`config.mk`:
```
export PLATFORM = ihp-sg13g2
export DESIGN_NAME = mem_stage
export DESIGN_NICKNAME = d
export VERILOG_FILES = /design/src/rtl/mem_stage_pkg.sv /design/src/rtl/mem_align.sv /design/src/rtl/mem_stage.sv
export SDC_FILE = /design/constraint.sdc
export NUM_CORES = 1
export LEC_CHECK = 0
export BUFFER_PORTS_ARGS = -buffer_cell sg13g2_buf_2
export CAP_MARGIN = 20
export CELL_PAD_IN_SITES_DETAIL_PLACEMENT = 0
export CELL_PAD_IN_SITES_GLOBAL_PLACEMENT = 1
export CORE_MARGIN = 35
export CORE_UTILIZATION = 41
export CTS_CLUSTER_DIAMETER = 100
export DETAILED_ROUTE_END_ITERATION = 16
export PLACE_DENSITY_LB_ADDON = 0.1
export SLEW_MARGIN = 5
export SYNTH_ARGS = -nofsm -noshare
export SYNTH_HDL_FRONTEND = slang
export SYNTH_SLANG_ARGS = --single-unit
export TNS_END_PERCENT = 10
```
`constraint.sdc`:
```
create_clock -name clk -period 9.2 [get_ports clk]
set_input_delay 1.84 -clock clk [delete_from_list [all_inputs] [get_ports clk]]
set_output_delay 1.84 -clock clk [all_outputs]
set_load 0.01 [all_outputs]
```
`src/rtl/mem_stage_pkg.sv`:
```
// Shared types, op IDs and helpers for the RV32I memory stage.
package mem_stage_pkg;

    localparam int unsigned DBITS   = 32;
    localparam int unsigned IOPBITS = 5;
    localparam int unsigned REGBITS = 5;
    localparam int unsigned IBITS   = 32;

    localparam logic [IOPBITS-1:0] OP_ADD = 5'h00;
    localparam logic [IOPBITS-1:0] OP_LB  = 5'h10;
    localparam logic [IOPBITS-1:0] OP_LH  = 5'h11;
    localparam logic [IOPBITS-1:0] OP_LW  = 5'h12;
    localparam logic [IOPBITS-1:0] OP_LBU = 5'h13;
    localparam logic [IOPBITS-1:0] OP_LHU = 5'h14;
    localparam logic [IOPBITS-1:0] OP_SB  = 5'h15;
    localparam logic [IOPBITS-1:0] OP_SH  = 5'h16;
    localparam logic [IOPBITS-1:0] OP_SW  = 5'h17;

    typedef enum logic {
        S_IDLE = 1'b0,
        S_WAIT = 1'b1
    } mem_state_e;

    // Instruction fields held while an access is outstanding
    typedef struct packed {
        logic [IOPBITS-1:0] op;
        logic [DBITS-1:0]   addr;
        logic [DBITS-1:0]   store_data;
        logic [REGBITS-1:0] reg_dest;
        logic               wr_reg;
        logic [DBITS-1:0]   pc;
        logic [IBITS-1:0]   inst;
    } mem_hold_t;

    // MEM -> WB latch payload
    typedef struct packed {
        logic               valid;
        logic               wr_reg;
        logic               exc;
        logic [REGBITS-1:0] reg_dest;
        logic [DBITS-1:0]   data;
        logic [DBITS-1:0]   pc;
        logic [IBITS-1:0]   inst;
    } mem_latch_t;

    function automatic logic is_load(input logic [IOPBITS-1:0] op);
        return (op == OP_LB) || (op == OP_LH) || (op == OP_LW) ||
               (op == OP_LBU) || (op == OP_LHU);
    endfunction

    function automatic logic is_store(input logic [IOPBITS-1:0] op);
        return (op == OP_SB) || (op == OP_SH) || (op == OP_SW);
    endfunction

    function automatic logic is_misaligned(input logic [IOPBITS-1:0] op,
                                           input logic [1:0]         lane);
        logic mis;
        mis = 1'b0;
        if ((op == OP_LH) || (op == OP_LHU) || (op == OP_SH)) begin
            mis = lane[0];
        end else if ((op == OP_LW) || (op == OP_SW)) begin
            mis = |lane;
        end
        return mis;
    endfunction

endpackage

```
`src/rtl/mem_align.sv`:
```
// Byte-lane logic: store strobes/replicated wdata and load extract/extend.
module mem_align
    import mem_stage_pkg::*;
(
    input  logic [IOPBITS-1:0] op_i,
    input  logic [1:0]         lane_i,
    input  logic [DBITS-1:0]   store_data_i,
    input  logic [DBITS-1:0]   rdata_i,
    output logic [3:0]         wstrb_o,
    output logic [DBITS-1:0]   wdata_o,
    output logic [DBITS-1:0]   load_data_o
);

    logic [7:0]  byte_v;
    logic [15:0] half_v;

    always_comb begin
        byte_v      = rdata_i[{lane_i, 3'b000} +: 8];
        half_v      = lane_i[1] ? rdata_i[31:16] : rdata_i[15:0];
        wstrb_o     = 4'b0000;
        wdata_o     = store_data_i;
        load_data_o = rdata_i;

        case (op_i)
            OP_SB: begin
                wstrb_o = 4'b0001 << lane_i;
                wdata_o = {4{store_data_i[7:0]}};
            end
            OP_SH: begin
                wstrb_o = 4'b0011 << lane_i;
                wdata_o = {2{store_data_i[15:0]}};
            end
            OP_SW: wstrb_o = 4'b1111;
            default: ;
        endcase

        case (op_i)
            OP_LB:  load_data_o = {{24{byte_v[7]}}, byte_v};
            OP_LBU: load_data_o = {24'h000000, byte_v};
            OP_LH:  load_data_o = {{16{half_v[15]}}, half_v};
            OP_LHU: load_data_o = {16'h0000, half_v};
            default: ;
        endcase
    end

endmodule

```
`src/rtl/mem_stage.sv`:
```
// RV32I memory stage: variable-latency load/store with stall, MEM latch and forwarding.
module mem_stage
    import mem_stage_pkg::*;
(
    input  logic               clk,
    input  logic               reset,
    input  logic               in_valid,
    input  logic [IOPBITS-1:0] in_op,
    input  logic [DBITS-1:0]   in_result,
    input  logic [DBITS-1:0]   in_store_data,
    input  logic [REGBITS-1:0] in_reg_dest,
    input  logic               in_wr_reg,
    input  logic [DBITS-1:0]   in_pc,
    input  logic [IBITS-1:0]   in_inst,
    output logic               dmem_req,
    output logic               dmem_we,
    output logic [DBITS-1:0]   dmem_addr,
    output logic [31:0]        dmem_wdata,
    output logic [3:0]         dmem_wstrb,
    input  logic               dmem_ack,
    input  logic [31:0]        dmem_rdata,
    output logic               mem_stall,
    output logic               wb_valid,
    output logic               wb_wr_reg,
    output logic               wb_exc,
    output logic [REGBITS-1:0] wb_reg_dest,
    output logic [DBITS-1:0]   wb_data,
    output logic [DBITS-1:0]   wb_pc,
    output logic [IBITS-1:0]   wb_inst,
    output logic               fwd_valid,
    output logic [REGBITS-1:0] fwd_reg,
    output logic [DBITS-1:0]   fwd_data
);

    mem_state_e state_q, state_d;
    mem_hold_t  hold_q, hold_d;
    mem_latch_t latch_q, latch_d;

    mem_hold_t  in_hold;
    mem_hold_t  sel;
    mem_latch_t done_c;
    logic       in_mem;
    logic       in_mis;
    logic       start_c;
    logic       req_c;
    logic       we_c;
    logic [3:0]       strb_c;
    logic [DBITS-1:0] wdata_c;
    logic [DBITS-1:0] load_data_c;

    // Current instruction, or the held one while waiting on memory
    always_comb begin
        in_hold.op         = in_op;
        in_hold.addr       = in_result;
        in_hold.store_data = in_store_data;
        in_hold.reg_dest   = in_reg_dest;
        in_hold.wr_reg     = in_wr_reg;
        in_hold.pc         = in_pc;
        in_hold.inst       = in_inst;
        sel     = (state_q == S_WAIT) ? hold_q : in_hold;
        in_mem  = is_load(in_op) || is_store(in_op);
        in_mis  = is_misaligned(in_op, in_result[1:0]);
        start_c = in_valid && in_mem && !in_mis;
    end

    mem_align u_align (
        .op_i         (sel.op),
        .lane_i       (sel.addr[1:0]),
        .store_data_i (sel.store_data),
        .rdata_i      (dmem_rdata),
        .wstrb_o      (strb_c),
        .wdata_o      (wdata_c),
        .load_data_o  (load_data_c)
    );

    always_comb begin
        req_c      = !reset && ((state_q == S_WAIT) || start_c);
        we_c       = req_c && is_store(sel.op);
        dmem_req   = req_c;
        dmem_we    = we_c;
        dmem_addr  = req_c ? {sel.addr[DBITS-1:2], 2'b00} : '0;
        dmem_wdata = we_c ? wdata_c : '0;
        dmem_wstrb = we_c ? strb_c : 4'b0000;
        mem_stall  = req_c && !dmem_ack;
    end

    // Latch contents for an access that completes this cycle
    always_comb begin
        done_c          = '0;
        done_c.valid    = 1'b1;
        done_c.wr_reg   = is_load(sel.op) && sel.wr_reg && (sel.reg_dest != '0);
        done_c.reg_dest = sel.reg_dest;
        done_c.data     = is_load(sel.op) ? load_data_c : sel.addr;
        done_c.pc       = sel.pc;
        done_c.inst     = sel.inst;
    end

    always_comb begin
        state_d = state_q;
        hold_d  = hold_q;
        latch_d = '0;
        case (state_q)
            S_IDLE: begin
                hold_d = in_hold;
                if (in_valid && in_mem && in_mis) begin
                    latch_d.valid    = 1'b1;
                    latch_d.exc      = 1'b1;
                    latch_d.reg_dest = in_reg_dest;
                    latch_d.data     = in_result;
                    latch_d.pc       = in_pc;
                    latch_d.inst     = in_inst;
                end else if (start_c) begin
                    if (dmem_ack) begin
                        latch_d = done_c;
                    end else begin
                        state_d = S_WAIT;
                    end
                end else begin
                    latch_d.valid    = in_valid;
                    latch_d.wr_reg   = in_wr_reg && (in_reg_dest != '0);
                    latch_d.reg_dest = in_reg_dest;
                    latch_d.data     = in_result;
                    latch_d.pc       = in_pc;
                    latch_d.inst     = in_inst;
                end
            end
            S_WAIT: begin
                if (dmem_ack) begin
                    latch_d = done_c;
                    state_d = S_IDLE;
                end
            end
            default: state_d = S_IDLE;
        endcase
    end

    always_ff @(posedge clk or posedge reset) begin
        if (reset) begin
            state_q <= S_IDLE;
            hold_q  <= '0;
            latch_q <= '0;
        end else begin
            state_q <= state_d;
            hold_q  <= hold_d;
            latch_q <= latch_d;
        end
    end

    always_comb begin
        wb_valid    = latch_q.valid;
        wb_wr_reg   = latch_q.wr_reg;
        wb_exc      = latch_q.exc;
        wb_reg_dest = latch_q.reg_dest;
        wb_data     = latch_q.data;
        wb_pc       = latch_q.pc;
        wb_inst     = latch_q.inst;
        fwd_valid   = latch_q.valid && latch_q.wr_reg && !latch_q.exc;
        fwd_reg     = latch_q.reg_dest;
        fwd_data    = latch_q.data;
    end

endmodule

```
==> results_dict.tcl, run 1 <==
set metrics [dict create \
    cts.clk_slew.worst_paths_ns 0.02 \
    numPortBuffers 385 \
    layout.cells.non_filler 1560 \
    placed_cells 1518 \
    finalCriticalPeriod_ns 5.66 \
    syn_to_final_growth_pct 24.6 \
    status "completed" \
    setup_violations 0 \
    grt_pass1_vias 10000 \
    seq_power_share_pct 56.9 \
    placed_cell_area_um2 24300 \
    timing.rr.start "state_q" \
    ys_warn_count 1 \
    tns_ns 0 \
    cap_violations 0 \
    syn_avg_cell_area_um2 18.6 \
    drtPass1Iterations 5 \
    synthTopCellsByArea "dfrbpq_1, mux2_1, nand2_1, o21ai_1, buf_1" \
    cts_tree "done" \
    grt_usage_pct 8.46 \
    switching_power_mw 0.483 \
    syn_inst 1121 \
    overflow 0 \
    final_hold_viol_count 0 \
    io_pins 388 \
    tightest_slew_ns 0.404 \
    max_slew_margin_pct 83.9 \
    grt_pass1_wl_um 82800 \
    synth_seq_cells 244 \
    fin_crit_sh_pct 61.6 \
    design_area_um2 26000 \
    fin_ws_ns 3.54 \
    drive_above_1_share_pct 28.0 \
    worstPathBufferInverterCount 8 \
    max_freq_mhz 177 \
    worst_path_max_delay_cell "nand2_1" \
    grt_max_degree 9 \
    rsz0062_at_grt "false" \
    cp_common_cell "buf_1" \
    hold-worst-slack_ns 0.316 \
    root_buffer "buf_8" \
    drv_slew 0 \
    post_cts_resized 0 \
    layout.nets 1735 \
    critPathLaunchType "input port" \
    worst-setup-path-type "input port to output pin" \
    die_area_um2 87300 \
    finClkSkew_ns 0.00849 \
    cts_setup_buffers 0 \
    clkPwrFrac_pct 33.0 \
    largest_reg_flops 139 \
    worstHoldPathType "flop to flop" \
    yosysTopAreaCell "dfrbpq_1" \
    internal_power_mw 2.21 \
    drc 0 \
    numClockSinks 244 \
    cts-buffers-inserted 40 \
    path_max_fanout 8 \
    clock_path_buffers 3 \
    largest_register "hold_q" \
    initialDrtViolationCount 354 \
    core_area_um2 49400 \
    peakVddDrop_mv 1.92 \
    dp_hpwl_um 49000 \
    worstPathRequired_ns 7.36 \
    htree_levels 3 \
    fanout_violations 0 \
    initial_core_util_pct 42.2 \
    antenna_found_initial 0 \
    cp_cell_sequence "buf_2 > buf_1 > xor2_1 > a22oi_1 > o21ai_1 > buf_1 > nand2b_1 > inv_2 > nand2_1 > buf_1 > buf_1 > buf_1 > nor3_1 > buf_2" \
    netlist_area_um2 20800 \
    nWellTaps 0 \
    drt-total-wl_um 58700 \
    clock_latency_ns 0.29 \
    power_density_nw_per_um2 104 \
    antennaDiodeCount 0 \
    p_sw_share_pct 17.9 \
    leakage_nw 1640 \
    synth_cell_type_count 34 \
    wire_per_inst_um 37.6 \
    comb_power_share_pct 10.1 \
    pre_cts_slack_ns 3.52 \
    avgViaCountPerCell 5.91 \
    rows 58 \
    die_w_um 295 \
    gp_congestion 0.600 \
    hold_buffers 0 \
    startpoint "in_op[0]" \
    synth_top_area_share_pct 57.4 \
    slowest_delay_ns 0.25 \
    drtAntennaViolNets 0 \
    synth-seq-area-share_pct 57.4 \
    die-height_um 295 \
    worstPathArrival_ns 3.82 \
    hold_path_startpoint "hold_q[52]" \
    endpoint_kind "output pin" \
    critPathTopFamily "buffers and inverters" \
    vias 9214 \
]
-- worst register-to-register path, stage by stage, from the launching register on --
cell      delay [ns]
dfrbpq_1        0.27
buf_1           0.15
buf_1           0.21
buf_1           0.25
nor2b_1         0.07
a21oi_1         0.21
inv_2           0.08
buf_1           0.13
mux4_1          0.24
nand3b_1        0.32
nand3b_1        0.25
buf_1           0.17
buf_1           0.19
a21oi_1         0.11
o21ai_1         0.11
-- synthesized netlist by cell type (all sizes together) --
cell and n:
a21o 4, a21oi 51, a221oi 9, a22oi 20, and2 34, and3 7, and4 1, buf 126
dfrbpq 244, inv 12, mux2 141, mux4 1, nand2 220, nand2b 12, nand3 6, nand3b 6
nand4 7, nor2 33, nor2b 18, nor3 13, nor4 3, o21ai 140, or2 8, tielo 1
xnor2 1, xor2 3
-- power groups by stage --
stage               Combinational, mW  Sequential (mW)  Clock, mW
floorplan                       0.144             1.56          0
global placement                0.274             1.54          0
detailed placement              0.275             1.54          0
CTS                             0.276             1.53      0.897
global route                    0.300             1.54      0.930
finish                          0.272             1.53      0.887
-- layer usage --
layer,vias up,wire [um],GRT usage (%)
Metal1,4834,-,-
Metal2,4291,29500,19.1
Metal3,89,28700,15.1
Metal4,0,532,0
Metal5,-,0,0
-- area by class of cell --
cell class	count	area, um2
Tie cell	2	14.5
Clock inverter	1	10.9
Clock buffer	41	1660
Fill cell	2751	23400
Timing Repair Buffer	522	4490
Inverter	12	72.6
Sequential cell	244	12000
Multi-Input combinational cell	738	7770
-- cell usage in the layout, fill, tap and decap left out, drive strengths merged --
cell type    n
a21o         4
nand2b      12
nand3b       6
nor3        13
dfrbpq     244
a21oi       51
inv         13
buf        563
nand3        6
nand2      220
nor2b       18
or2          8
and3         7
a22oi       20
tielo        2
o21ai      140
nand4        7
and2        34
and4         1
a221oi       9
xor2         3
mux4         1
nor2        33
nor4         3
xnor2        1
mux2       141
-- worst paths after layout --
path	end	cells past startpoint	slack (ns)
worst max-delay path	dmem_wdata[22]	14	3.54
worst min-delay path	hold_q[52]	1	0.32
worst max register to register	fwd_data[16]	14	6.31
max in group asynchronous	wb_inst[3]	8	5.81
min in group asynchronous	hold_q[106]	2	1.99
worst min register to register	hold_q[52]	1	0.32
-- through the flow --
stage	total power [mW]	utilization (%)
3_5_place_dp	1.81	49.2
2_1_floorplan	1.71	-
3_3_place_gp	1.81	49.2
6_report	2.69	52.6
4_1_cts	2.70	52.6
5_1_grt	2.77	52.6
-- logic make-up (layout without fill, tap and decap cells) --
| logic type | after synthesis | count (layout) | synth area share [%] |
|---|---|---|---|
| DFF | 244 | 244 | 57.4 |
| other | 1 | 2 | 0.0348 |
| muxes | 142 | 142 | 12.5 |
| xor gates and xnor gates | 4 | 4 | 0.279 |
| AOI/OAI and AO/OA | 224 | 224 | 10.3 |
| buffers and inverters | 138 | 576 | 5.35 |
| and+or+nand+nor | 368 | 368 | 14.2 |
Power figures use the tool's default switching activity.
==> run 2: changes to the inputs <==
Settings changed: CORE_UTILIZATION 41 to 37.
Clock period 9.2 ns to 5.1 ns, I/O delays scaled along.
==> run 2 against run 1 <==
Net effect:
- setup slack got worse by 2.1 ns
- global-route usage decreased by 0.62 points
- combinational power increased by 79%
- die area increased by 8.2%
- wire length decreased by 0.23%
- sequential share of layout area about the same
- worst hold slack improved by 0.00079 ns
- register-to-register slack got worse by 3.7 ns
- critical path type unchanged
- largest cell class unchanged
==> results_dict.tcl, run 2 (synthesized netlist as in run 1, its figures left out) <==
set metrics [dict create \
    status "completed" \
    grt_pass1_vias 9950 \
    tightest_slew_ns 0.451 \
    hold-path-endpoint "hold_q[29]" \
    design_area_um2 26000 \
    rr_endpoint "fwd_data[18]" \
    numClockSinks 244 \
    worstHoldPathType "flop to flop" \
    metal2_length_um 28900 \
    max_slew_margin_pct 82.0 \
    clock_path_buffers 3 \
    layout.nets 1731 \
    die-height_um 307 \
    vias 9279 \
    worstPathArrival_ns 2.68 \
    hold_depth 1 \
    worst-setup-path-type "input port to output pin" \
    layout_commonest_cell "buf_2" \
    die_w_um 307 \
    leakage_nw 2020 \
    root_buffer "buf_8" \
    switching_power_mw 0.877 \
    die_area_um2 94500 \
    worstPathRequired_ns 4.08 \
    avgViaCountPerCell 5.96 \
    timing.rr.start "state_q" \
    rrSetupSlack_ns 2.57 \
    drive_above_1_share_pct 28.1 \
    core_area_um2 55600 \
    clkPwrFrac_pct 33.3 \
    setup_violations 0 \
    dp_hpwl_um 48800 \
    largest_reg_flops 139 \
    syn_to_final_growth_pct 24.6 \
    grt_usage_pct 7.84 \
    tns_ns 0 \
    final_cell_mix "buf_2, dfrbpq_1, nand2_1, mux2_1, o21ai_1" \
    seq_power_share_pct 56.7 \
    wl_metal4_um 602 \
    gp_congestion 0.605 \
    initial_core_util_pct 37.5 \
    htree_levels 3 \
    critPathLaunchType "input port" \
    clock_latency_ns 0.29 \
    peakVddDrop_mv 2.69 \
    fanout_violations 0 \
    wl_metal3_um 29000 \
    endpoint_kind "output pin" \
    drtPass1Iterations 5 \
    cts-buffers-inserted 40 \
    cts.clk_slew.worst_paths_ns 0.02 \
    multiInputGateArea_um2 7770 \
    drv_slew 0 \
    rows 62 \
    cap_violations 0 \
    io_pins 388 \
    antennaDiodeCount 0 \
    nFillCells 3309 \
    cts_setup_buffers 0 \
    p_sw_share_pct 18.0 \
    hold_buffers 0 \
    path_max_fanout 8 \
    grt_pass1_wl_um 81400 \
    finClkSkew_ns 0.00404 \
    overflow 0 \
    rsz0062_at_grt "false" \
    fin_crit_sh_pct 72.6 \
    hold_path_startpoint "hold_q[29]" \
    cts_tree "done" \
    numPortBuffers 385 \
    grt_max_degree 9 \
    drt-total-wl_um 58500 \
    final_hold_viol_count 0 \
    finalCriticalPeriod_ns 3.70 \
    drc 0 \
    drtAntennaViolNets 0 \
    post_cts_resized 0 \
    wire_per_inst_um 37.6 \
    max_freq_mhz 270 \
    nWellTaps 0 \
    seq_area_um2 12000 \
    largest_register "hold_q" \
    power_density_nw_per_um2 188 \
    internal_power_mw 3.99 \
    comb_power_share_pct 10.0 \
    initialDrtViolationCount 361 \
    antenna_found_initial 0 \
    placed_cell_area_um2 24300 \
    reg2reg_depth 12 \
]
-- run 2: cell count changes in the layout (fill, tap and decap cells not counted), sizes merged --
cell | before | now
buf | 563 | 560
-- run 2: power groups by stage --
stage          logic (mW)  clock network (mW)  registers (mW)
2_1_floorplan       0.259                   0            2.80
3_5_place_dp        0.495                   0            2.78
6_report            0.487                1.62            2.76
3_3_place_gp        0.495                   0            2.78
5_1_grt             0.540                1.71            2.77
4_1_cts             0.497                1.64            2.76
-- run 2: per-stage QoR --
step | hold slack (ns) | power (mW) | std cells | worst slack (ns) | util (%)
2_1_floorplan | 0.301 | 3.06 | 1122 | 0.381 | -
3_3_place_gp | 0.311 | 3.27 | 1514 | 1.44 | 43.7
3_5_place_dp | 0.311 | 3.27 | 1514 | 1.39 | 43.7
4_1_cts | 0.321 | 4.90 | 1557 | 1.37 | 46.7
5_1_grt | 0.326 | 5.02 | 1557 | 1.19 | 46.7
6_report | 0.317 | 4.87 | 1557 | 1.40 | 46.7
-- run 2: cell type report --
class / count / area share (%)
Multi-Input combinational cell: 738 / 29.9
Clock buffer: 42 / 6.50
Inverter: 12 / 0.287
Clock inverter: 1 / 0.0210
Tie cell: 2 / 0.0559
Sequential cell: 244 / 46.0
Timing Repair Buffer: 518 / 17.2
-- run 2: worst max path at each step --
stage	startpoint	endpoint	slack [ns]	depth (start not counted)
2_1_floorplan	reset	dmem_wdata[20]	0.38	7
3_3_place_gp	in_op[0]	dmem_wdata[20]	1.44	12
3_5_place_dp	in_op[0]	dmem_wdata[20]	1.39	12
4_1_cts	in_op[0]	dmem_wdata[20]	1.37	12
5_1_grt	in_op[0]	dmem_wdata[19]	1.19	12
6_report	in_op[0]	dmem_wdata[20]	1.40	12
-- run 2: worst max-delay path: stages --
cell	delay, ns
buf_2	0.06
buf_1	0.13
xor2_1	0.14
a22oi_1	0.12
o21ai_1	0.09
nand2b_1	0.18
inv_2	0.12
nand2_1	0.18
buf_1	0.20
buf_1	0.18
nor3_1	0.14
buf_2	0.11
-- run 2: routing by layer --
| layer | part of all wire [%] | GRT usage (%) |
|---|---|---|
| Metal5 | 0 | 0 |
| Metal2 | 49 | 17.5 |
| Metal4 | 1.0 | 0 |
| Metal3 | 50 | 14.1 |
==> run 3: changes to the inputs <==
Clock period 5.1 ns to 3.35 ns, I/O delays scaled along.
==> run 3 against run 2 <==
Net effect:
- via count is 0.27% higher
- non-clock buffer count up 5
- largest power group unchanged
- final area increased by 0.13%
- global-route usage about the same
==> results_dict.tcl, run 3 (synthesized netlist as in run 1, its figures left out) <==
set metrics [dict create \
    final_cell_mix "buf_2, dfrbpq_1, nand2_1, mux2_1, o21ai_1" \
    core_area_um2 55600 \
    largest_register "hold_q" \
    initialDrtViolationCount 457 \
    cts_tree "done" \
    worstPathArrival_ns 2.26 \
    cts_setup_buffers 0 \
    nWellTaps 0 \
    hold_buffers 0 \
    hold_path_startpoint "hold_q[86]" \
    max_slew_margin_pct 80.3 \
    initial_core_util_pct 37.5 \
    finClkSkew_ns 0.00556 \
    cts.clk_slew.worst_paths_ns 0.02 \
    internal_power_mw 6.06 \
    clkPwrFrac_pct 33.1 \
    rr_endpoint "fwd_data[10]" \
    final_core_util_pct 46.8 \
    layout.cells.non_filler 1563 \
    peakVddDrop_mv 4.41 \
    rsz0062_at_grt "false" \
    die-height_um 307 \
    final_hold_viol_count 0 \
    layout_commonest_cell "buf_2" \
    setup_violations 0 \
    status "completed" \
    rrSetupSlack_ns 0.89 \
    vias 9304 \
    avgViaCountPerCell 5.95 \
    clock_latency_ns 0.29 \
    critPathLaunchType "input port" \
    syn_to_final_growth_pct 24.7 \
    largest_reg_flops 139 \
    cts-buffers-inserted 40 \
    wire_per_inst_um 37.6 \
    switching_power_mw 1.33 \
    rows 62 \
    drtAntennaViolNets 0 \
    endpoint_kind "output pin" \
    grt_usage_pct 7.83 \
    numClockSinks 244 \
    power_density_nw_per_um2 284 \
    worstPathRequired_ns 2.68 \
    root_buffer "buf_8" \
    htree_levels 3 \
    drt-total-wl_um 58700 \
    hold-worst-slack_ns 0.317 \
    seq_power_share_pct 56.8 \
    antenna_found_initial 0 \
    p_sw_share_pct 18.0 \
    finalCriticalPeriod_ns 2.93 \
    placed_cells 1519 \
    crit_path_end "dmem_addr[6]" \
    timing.rr.start "state_q" \
    drtPass1Iterations 4 \
    grt_pass1_vias 10000 \
    die_w_um 307 \
    overflow 0 \
    path_max_fanout 8 \
    max_freq_mhz 341 \
    die_area_um2 94500 \
    fin_crit_sh_pct 87.5 \
    startpoint "in_op[4]" \
    cap_violations 0 \
    drc 0 \
    gp_congestion 0.602 \
    fanout_violations 0 \
    grt_max_degree 9 \
    layout.nets 1736 \
    grt_pass1_wl_um 82000 \
    drv_slew 0 \
    drive_above_1_share_pct 28.2 \
    comb_power_share_pct 10.1 \
    numPortBuffers 385 \
    dp_hpwl_um 48900 \
    antennaDiodeCount 0 \
    leakage_nw 2020 \
    post_cts_resized 0 \
    tightest_slew_ns 0.493 \
    clock_path_buffers 3 \
    worstHoldPathType "flop to flop" \
    worst-setup-path-type "input port to output pin" \
    reg2reg_depth 12 \
    tns_ns 0 \
    io_pins 388 \
]
[run 3: cell count changes in the layout (fill, tap and decap cells not counted)]
cell	delta
inv_1	+1
buf_8	-1
inv_4	+1
buf_2	+3
buf_1	+2
[run 3: power groups by stage]
stage / clock [mW] / sequential [mW] / combinational (mW)
after floorplan: 0 / 4.24 / 0.395
after global placement: 0 / 4.23 / 0.756
after detailed placement: 0 / 4.23 / 0.757
final: 2.45 / 4.20 / 0.747
after global routing: 2.58 / 4.21 / 0.829
after CTS: 2.48 / 4.20 / 0.761
[run 3: how the worst min path moves through the flow]
stage	cells after the start	endpoint
2_1_floorplan	1	hold_q[100]
3_3_place_gp	1	hold_q[30]
3_5_place_dp	1	hold_q[12]
4_1_cts	1	hold_q[52]
5_1_grt	1	hold_q[57]
6_report	1	hold_q[86]
[run 3: metrics by stage]
step	setup slack, ns	power, mW	cell area, um2
after global placement	0.498	4.98	24300
after CTS	0.375	7.44	26000
after floorplan	0.325	4.64	20900
after detailed placement	0.378	4.98	24300
final	0.420	7.39	26000
after global routing	0.193	7.62	26000
[run 3: per-layer routing]
layer   up-vias  GRT usage [%]  share of wire, %  routed length, um
Metal2     4361           17.4                49              29000
Metal1     4848              -                 -                  -
Metal5        -              0                 0                  0
Metal4        0              0              0.88                518
Metal3       95           14.2                50              29300
[run 3: cell type report]
cell class,count,area (um2)
tie,2,14.5
sequential,244,12000
fill,3294,29600
multi-input combinational,738,7770
clock inverter,3,18.1
clock buffer,41,1660
timing repair buffer,523,4500
inverter,12,78.0
[run 3: worst max-delay path, stage by stage]
cell      delay, ns
buf_2          0.08
nor2b_2        0.16
nand4_1        0.16
o21ai_1        0.22
nand2b_1       0.18
inv_2          0.11
buf_1          0.17
buf_1          0.16
buf_1          0.15
and2_1         0.11
buf_2          0.09
